$ cat config.mk
export PLATFORM = ihp-sg13g2
export DESIGN_NAME = alu_exec_stage
export DESIGN_NICKNAME = d
export VERILOG_FILES = /design/src/rtl/alu_pkg.sv /design/src/rtl/alu_exec_slice.sv /design/src/rtl/alu_exec_stage.sv
export SDC_FILE = /design/constraint.sdc
export NUM_CORES = 1
export LEC_CHECK = 0
export BUFFER_PORTS_ARGS = -buffer_cell sg13g2_buf_2
export CAP_MARGIN = 20
export CELL_PAD_IN_SITES_DETAIL_PLACEMENT = 1
export CELL_PAD_IN_SITES_GLOBAL_PLACEMENT = 1
export CORE_ASPECT_RATIO = 1.4
export CORE_MARGIN = 20
export CORE_UTILIZATION = 25
export CTS_CLUSTER_DIAMETER = 150
export CTS_CLUSTER_SIZE = 8
export DETAILED_ROUTE_END_ITERATION = 8
export PLACE_DENSITY_LB_ADDON = 0.15
export SYNTH_ARGS = -nofsm -noshare
export SYNTH_HDL_FRONTEND = slang
export SYNTH_SLANG_ARGS = --single-unit
$ cat constraint.sdc
create_clock -name clk -period 1.7 [get_ports clk]
set_input_delay 0.17 -clock clk [delete_from_list [all_inputs] [get_ports clk]]
set_output_delay 0.17 -clock clk [all_outputs]
set_load 0.02 [all_outputs]
$ cat src/rtl/alu_pkg.sv
// -----------------------------------------------------------------------------
// alu_pkg
// Shared definitions for the ALU execute stage and the ALU that is attached
// to it one level up: default widths, the opcode map (low 5 bits of the
// opcode byte) and the bit positions inside the 8-bit flag byte.
// -----------------------------------------------------------------------------
package alu_pkg;

  localparam int BITS_DEFAULT = 8;
  localparam int RD_W_DEFAULT = 3;
  localparam int FLAGS_W      = 8;

  // Opcode map. Only the low 5 bits of the opcode byte are significant.
  // The execute stage never decodes these; they exist so the ALU and its
  // users agree on the encoding.
  typedef enum logic [4:0] {
    OP_ADD  = 5'd0,
    OP_SUB  = 5'd1,
    OP_MUL  = 5'd2,
    OP_DIV  = 5'd3,
    OP_MOD  = 5'd4,
    OP_AND  = 5'd5,
    OP_OR   = 5'd6,
    OP_XOR  = 5'd7,
    OP_NOT  = 5'd8,
    OP_NAND = 5'd9,
    OP_NOR  = 5'd10,
    OP_XNOR = 5'd11,
    OP_CMP  = 5'd12,
    OP_SHR  = 5'd13,
    OP_SHL  = 5'd14
  } alu_opcode_e;

  // Flag byte bit positions.
  localparam int FLAG_OVF     = 0;
  localparam int FLAG_UNF     = 1;
  localparam int FLAG_GT      = 2;
  localparam int FLAG_EQ      = 3;
  localparam int FLAG_DIV0    = 4;
  localparam int FLAG_UNKNOWN = 5;

  // True when the low 5 bits of an opcode byte name a defined operation.
  function automatic logic is_known_op(input logic [4:0] op);
    return op <= OP_SHL;
  endfunction

endpackage

$ cat src/rtl/alu_exec_slice.sv
// -----------------------------------------------------------------------------
// exec_slice
// Generic one-entry valid/ready register slice. Accepts a word whenever it is
// empty or its current word is leaving downstream in the same cycle, so a
// chain of slices sustains one transfer per clock.
//
// Parameters
//   W          data width
// Ports
//   clk        clock, rising edge
//   rst        asynchronous active-high reset (clears valid and data)
//   in_valid   upstream offers in_data
//   in_ready   slice can take a word this cycle (combinational)
//   in_data    upstream word
//   out_valid  slice holds a word
//   out_ready  downstream takes the held word this cycle
//   out_data   held word
// -----------------------------------------------------------------------------
module exec_slice #(
  parameter int W = 8
) (
  input  logic         clk,
  input  logic         rst,
  input  logic         in_valid,
  output logic         in_ready,
  input  logic [W-1:0] in_data,
  output logic         out_valid,
  input  logic         out_ready,
  output logic [W-1:0] out_data
);

  logic         valid_q;
  logic [W-1:0] data_q;
  logic         load;

  // Ready depends only on our own state and downstream ready, never on
  // in_valid, so no combinational loop forms across the handshake.
  assign in_ready  = !valid_q || out_ready;
  assign load      = in_valid && in_ready;
  assign out_valid = valid_q;
  assign out_data  = data_q;

  // NOTE: state is written with non-blocking assignments so every register
  // in the stage samples the pre-edge values, independent of block order.
  // NOTE: the data register is reset too (not just the valid bit) so the
  // outputs read as zero after reset rather than holding stale contents.
  always_ff @(posedge clk or posedge rst) begin
    if (rst) begin
      valid_q <= 1'b0;
      data_q  <= '0;
    end else begin
      valid_q <= load || (valid_q && !out_ready);
      if (load) begin
        data_q <= in_data;
      end
    end
  end

endmodule

$ cat src/rtl/alu_exec_stage.sv
// -----------------------------------------------------------------------------
// alu_exec_stage
// Two-slice execute stage wrapped around an external combinational ALU.
// The operand slice (OP) holds an issued op and drives the ALU; when the
// result slice (RES) can take it, the ALU output plus the destination index
// move into RES and are presented on the writeback handshake.
//
// Build option
//   ALU_STICKY_FLAGS_EN  defined: flags_q accumulates (OR) flags until
//                        flags_clr; undefined: flags_q mirrors the flags of
//                        the last op that moved into RES.
//
// Parameters
//   BITS       operand/result width
//   RD_W       destination register index width
// Ports
//   clk, rst                 clock and asynchronous active-high reset
//   in_valid/in_ready        issue handshake
//   in_op/in_a/in_b/in_rd    opcode byte, operands, destination index
//   alu_op/alu_a/alu_b       drive the external ALU (zero while OP is empty)
//   alu_z/alu_flags          external ALU result and flag byte
//   out_valid/out_ready      writeback handshake
//   out_z/out_rd/out_flags   retired result, destination, flags
//   flags_q                  architectural flag register
//   flags_clr                synchronous clear of flags_q
//   retired                  results accepted downstream (wraps at 16 bits)
// -----------------------------------------------------------------------------
module alu_exec_stage
  import alu_pkg::*;
#(
  parameter int BITS = BITS_DEFAULT,
  parameter int RD_W = RD_W_DEFAULT
) (
  input  logic               clk,
  input  logic               rst,
  input  logic               in_valid,
  output logic               in_ready,
  input  logic [BITS-1:0]    in_op,
  input  logic [BITS-1:0]    in_a,
  input  logic [BITS-1:0]    in_b,
  input  logic [RD_W-1:0]    in_rd,
  output logic [BITS-1:0]    alu_op,
  output logic [BITS-1:0]    alu_a,
  output logic [BITS-1:0]    alu_b,
  input  logic [BITS-1:0]    alu_z,
  input  logic [FLAGS_W-1:0] alu_flags,
  output logic               out_valid,
  input  logic               out_ready,
  output logic [BITS-1:0]    out_z,
  output logic [RD_W-1:0]    out_rd,
  output logic [FLAGS_W-1:0] out_flags,
  output logic [FLAGS_W-1:0] flags_q,
  input  logic               flags_clr,
  output logic [15:0]        retired
);

  localparam int OP_W  = 3 * BITS + RD_W;
  localparam int RES_W = BITS + FLAGS_W + RD_W;

  logic               op_valid;
  logic               op_in_ready;
  logic               res_in_ready;
  logic               adv;
  logic [OP_W-1:0]    op_data;
  logic [BITS-1:0]    op_code_q;
  logic [BITS-1:0]    op_a_q;
  logic [BITS-1:0]    op_b_q;
  logic [RD_W-1:0]    op_rd_q;
  logic [RES_W-1:0]   res_data;
  logic [FLAGS_W-1:0] flags_base;
  logic [FLAGS_W-1:0] flags_next;

  // ---------------------------------------------------------------------------
  // Operand slice: drains into RES whenever RES is empty or retiring.
  // ---------------------------------------------------------------------------
  exec_slice #(.W(OP_W)) u_op_slice (
    .clk       (clk),
    .rst       (rst),
    .in_valid  (in_valid),
    .in_ready  (op_in_ready),
    .in_data   ({in_op, in_a, in_b, in_rd}),
    .out_valid (op_valid),
    .out_ready (res_in_ready),
    .out_data  (op_data)
  );

  assign {op_code_q, op_a_q, op_b_q, op_rd_q} = op_data;

  // res_in_ready is !RES.valid || out_ready, so this is the advance condition
  // and in_ready reduces to !OP.valid || adv.
  assign adv      = op_valid && res_in_ready;
  assign in_ready = op_in_ready;

  // NOTE: every output of an always_comb gets a default first, so no path
  // leaves a value unassigned and no latch is inferred.
  always_comb begin
    alu_op = '0;
    alu_a  = '0;
    alu_b  = '0;
    if (op_valid) begin
      alu_op = op_code_q;
      alu_a  = op_a_q;
      alu_b  = op_b_q;
    end
  end

  // ---------------------------------------------------------------------------
  // Result slice: captures the ALU output and the carried destination on adv.
  // ---------------------------------------------------------------------------
  exec_slice #(.W(RES_W)) u_res_slice (
    .clk       (clk),
    .rst       (rst),
    .in_valid  (op_valid),
    .in_ready  (res_in_ready),
    .in_data   ({alu_z, alu_flags, op_rd_q}),
    .out_valid (out_valid),
    .out_ready (out_ready),
    .out_data  (res_data)
  );

  assign {out_z, out_flags, out_rd} = res_data;

  // ---------------------------------------------------------------------------
  // Architectural flags. A clear takes effect first; an advance in the same
  // cycle then applies its flags on top of the cleared value.
  // ---------------------------------------------------------------------------
  always_comb begin
    flags_base = flags_clr ? '0 : flags_q;
    flags_next = flags_base;
    if (adv) begin
`ifdef ALU_STICKY_FLAGS_EN
      flags_next = flags_base | alu_flags;
`else
      flags_next = alu_flags;
`endif
    end
  end

  always_ff @(posedge clk or posedge rst) begin
    if (rst) begin
      flags_q <= '0;
    end else begin
      flags_q <= flags_next;
    end
  end

  // Retirement counter; natural 16-bit wrap.
  always_ff @(posedge clk or posedge rst) begin
    if (rst) begin
      retired <= '0;
    end else if (out_valid && out_ready) begin
      retired <= retired + 16'd1;
    end
  end

endmodule

## Word level (Yosys, flattened, before mapping)

Cells that the tools add are included.

| cells by class | value |
|---|---|
| add/sub/neg operators | 1 |
| mux-type cells | 5 |
| reductions and logical operators | 14 |

Operators by type and width:

| cell | number |
|---|---|
| 8-bit 2-to-1 mux | 5 |
| 16-bit by 1-bit adder with 16-bit output (second input constant) | 1 |
| 1-bit logical AND | 5 |
| 1-bit logical NOT | 4 |
| 1-bit logical OR | 4 |
| 2-bit nonzero test | 1 |

| storage, ports and cells | value |
|---|---|
| flip-flop bits (word level) | 72 |
| input port bits | 48 |
| output and inout port bits | 69 |
| word-level logic and storage cells | 26 |

## Logic depth before layout (Yosys ltp)

| depth | value |
|---|---|
| depth after elaboration | 5 |
| gate-level depth with buffers | 6 |
| mapped depth without buffers | 4 |

## Modules after synthesis

From an unflattened synthesis, not the netlist that was laid out.

| unflattened totals | value |
|---|---|
| cell total of the unflattened synthesis | 217 |
| area total of the unflattened synthesis | 5602.9 um2 |

By module, submodules not included:

| module | instances | cells each | area each (um2) | seq. area each (um2) |
|---|---|---|---|---|
| alu_exec_stage | 1 | 110 | 2124.7 | 1175.7 |
| exec_slice at u_op_slice | 1 | 62 | 2028.5 | 1371.7 |
| exec_slice at u_res_slice | 1 | 45 | 1449.7 | 979.8 |

## Worst setup path before layout

OpenSTA, ideal clock, no wires.

| timing path | value |
|---|---|
| path type | register -> register |
| start | reg u_res_slice.valid_q, in the netlist u_res_slice.out_valid |
| end | reg u_op_slice.data_q[0], in the netlist u_op_slice.out_data[0] |
| setup time | 122 ps |
| data arrival time | 1076 ps |
| required time | 1578 ps |
| slack | 502 ps |
| cell stages (with the launch flop) | 6 |
| path buffers | 2 |
| period minus slack after synthesis | 1198 ps |
| cells stage by stage | dfrbpq_1 -> nand3b_1 -> nand2_1 -> buf_2 -> buf_2 -> mux2_1 |

| between the ends | value |
|---|---|
| cells in the longest elaborated chain, start to end | 4 |

Ends and longest elaborated chain:

| item | RTL line | text |
|---|---|---|
| start: declaration | alu_exec_slice.sv:32 | `logic valid_q;` |
| start signal: assignment | alu_exec_slice.sv:52 | `valid_q <= load \|\| (valid_q && !out_ready);` |
| 1-bit logical NOT | alu_exec_slice.sv:38 | `assign in_ready = !valid_q \|\| out_ready;` |
| 1-bit logical OR (2 in series) | alu_exec_slice.sv:38 |  |
| named net in_ready | alu_exec_stage.sv:37 | `output logic in_ready,` |
| 1-bit logical AND | alu_exec_slice.sv:39 | `assign load = in_valid && in_ready;` |
| end signal: assignment | alu_exec_slice.sv:54 | `data_q <= in_data;` |
| end: declaration | alu_exec_slice.sv:33 | `logic [W-1:0] data_q;` |

The timed path passes the listed nets, and every way through them passes these cells.
A chain may end at the register's enable or synchronous reset.

## Final worst setup path

| timing path | value |
|---|---|
| start | reg u_op_slice.valid_q, in the netlist u_op_slice.out_valid |
| end | out alu_b[5] |

| between the ends | value |
|---|---|
| cells in the longest elaborated chain, start to end | 1 |

Ends and longest elaborated chain:

| item | RTL line | text |
|---|---|---|
| start: declaration | alu_exec_slice.sv:32 |  |
| start signal: assignment | alu_exec_slice.sv:52 |  |
| 8-bit 2-to-1 mux | alu_exec_stage.sv:100 | `if (op_valid) begin` |
| end: declaration | alu_exec_stage.sv:44 | `output logic [BITS-1:0] alu_b,` |

No other way between the ends.

==> impl_metrics.ini <==
[outcome]
outcome = finished, violations left
violations = fanout limit

[power]
leakage_uw = 0.849
ir_drop_uv = 7130
power_density_mw_per_mm2 = 746
fin_total_pwr_uw = 5440

[die]
die_y_um = 213
start_util = 0.261
rows = 44
die_w_um = 163
ios = 117
tapCellCount = 0
dieArea_mm2 = 0.0348
core_mm2 = 0.0204

[clocking]
clkTransAtPathRegs_ns = 0.03
h-tree-depth = 4
insertion_delay_ns = 0.30
cts_inserted_buffers = 17
clock-sinks = 72
cts_tree = built
root_buffer = buf_8
ctsHoldBuffers = 0
max-clock-path-buffers = 2
ctsResizeCount = 0
cts_setup_buffers = 0

[placement]
place_hpwl_um = 9160
port_buffers = 116
gp_congestion = 0.534

[yosys]
ys_ff_latch = 72
synth.distinct_cells = 19
synth_top_cell_by_area = dfrbpq_1
synth.cell_area_mm2 = 0.00533
ys_top_cells_by_area = dfrbpq_1 66%, mux2_1 16%, and2_1 4.3%
netlist.area_leader.share = 0.662
avgSynthCellArea_um2 = 24.7
synth_nets = 264
syn_inst = 216
ys_seq_area_frac = 0.662
yosys_warnings = 1

[sta]
skew_ns = 0.00786
grt_setup_unrepaired = false
hold_viol = 0
finalSetupTns_ns = 0
fin_hold_ws_ns = 0.0575
tightest_slew_ns = 0.451
fmax_mhz = 706
fanout_violations = 1
period_share = 0.834
period_minus_slack_ns = 1.42
setup_violations = 0
finalMaxSlewViolations = 0
max_slew_margin = 0.820

[critical_path]
critPathKind = reg2out
start_kind = register
arrival_ns = 1.25
cp_max_fo = 8
cp-startpoint = u_op_slice.out_valid$_DFF_PP0_
required_ns = 1.53
reg2reg_from = u_res_slice.out_valid$_DFF_PP0_
crit_path_end_kind = output pin

[grt]
grt_pass1_vias = 2482
antenna_found_initial = 0
grt_pass1_wl_um = 17300
grt_start_max_net_pins = 17
grt_usage = 0.0471
gr-total-overflow = 0

[route]
wl_per_cell_um = 30.8
wl_metal4_um = 2
drc = 0
vias_per_cell = 5.44
first_iter_violations = 46
drt_pass1_iterations = 4
num_vias = 2030
ant_nets = 0
wl_metal3_um = 5990
wl_metal2_um = 5490
totalWireLength_um = 11500

[finish]
nNetsFinal = 415
diodes = 0
multi_input_area_mm2 = 0.00167
fill_cells = 1384
area_delta_synth_final_pct = 36.9
seq_area_mm2 = 0.00353
drive_gt1_frac = 0.378

[hold_path]
hp-class = in2reg
worstHoldStart = in_valid

[job]
maxCapViolCount = 0
==> flip-flops by register name, indices dropped and copies added (netlist names) <==
signal	cells
retired	16
u_res_slice.out_valid	1
flags_q	8
u_op_slice.out_data	27
u_op_slice.out_valid	1
u_res_slice.out_data	19
==> area by class of cell <==
cell class / instances / share of cell area
Inverter: 11 / 0.00821
Clock buffer: 17 / 0.103
Timing Repair Buffer: 141 / 0.170
Sequential cell: 72 / 0.484
Multi-Input combinational cell: 124 / 0.229
Clock inverter: 8 / 0.00597
==> report_power, final <==
group | internal [uW] | switching, uW | total (uW)
registers | 2620 | 120 | 2740
logic | 338 | 357 | 696
clock network | 1420 | 583 | 2000
==> cells in the final DEF, fill, tap and decap left out <==
cell type  synthesis  routed
a21oi_1            1       1
nor3_2             1       1
buf_8              0       1
nor4_1             1       1
xor2_1             4       4
nand3_1            7       7
buf_2              3     121
nor2_1             2       2
and2_1            25      25
dfrbpq_1          72      72
nand3b_1           1       1
xnor2_1           12      12
nor4_2             2       2
a22oi_1            8       8
buf_16             0      16
mux2_1            46      46
buf_1              6      20
nand2b_1           3       3
nand2_1            8       8
nand4_1            3       3
inv_1             11      19
==> worst max-delay path: stages (launching register included) <==
cell      delay (ns)
dfrbpq_1        0.22
buf_1           0.17
buf_1           0.16
buf_1           0.18
and2_1          0.12
buf_2           0.10
==> layer usage <==
metal   vias to the layer above  share of wire  GRT usage
Metal3                        2           0.52     0.0867
Metal4                        0        0.00017          0
Metal5                        -              0          0
Metal2                      930           0.48      0.103
Metal1                     1098              -          -
==> cells in the mapped netlist (all sizes together) <==
library cell and n:
dfrbpq 72, mux2 46, and2 25, xnor2 12
inv 11, buf 9, a22oi 8, nand2 8
nand3 7, xor2 4, nand2b 3, nand4 3
nor4 3, nor2 2, a21oi 1, nand3b 1
nor3 1
==> metrics by stage <==
| step | instances | setup WS [ns] | cell area, um^2 | util |
|---|---|---|---|---|
| after floorplan | 216 | 0.0677 | 5330 | - |
| after global placement | 348 | 0.444 | 6500 | 0.318 |
| after detailed placement | 348 | 0.388 | 6500 | 0.318 |
| after CTS | 373 | 0.235 | 7290 | 0.357 |
| after global routing | 373 | 0.119 | 7290 | 0.357 |
| final | 373 | 0.283 | 7290 | 0.357 |
==> path summary, 6_finish.rpt <==
| check | end | slack [ns] | depth (start not counted) |
|---|---|---|---|
| setup / recovery | alu_b[5] | 0.28 | 5 |
| setup reg to reg | u_op_slice.out_data[15]$_DFFE_PP0P_ | 0.47 | 5 |
| min in group asynchronous | u_res_slice.out_data[10]$_DFFE_PP0P_ | 0.20 | 2 |
| hold reg to reg | retired[15]$_DFFE_PP0P_ | 0.28 | 1 |
| max in group asynchronous | u_op_slice.out_data[25]$_DFFE_PP0P_ | 1.02 | 4 |
| hold / removal | u_op_slice.out_valid$_DFF_PP0_ | 0.06 | 2 |
==> cell families (layout without fill, tap and decap cells) <==
group	count (synthesis)	after routing	synth area share
buf+inv	20	177	0.0245
xor+xnor	16	16	0.0436
mux	46	46	0.157
simple gates	53	53	0.0950
flops	72	72	0.662
compound gates	9	9	0.0180
No activity file was read; power rests on OpenSTA's default activity.
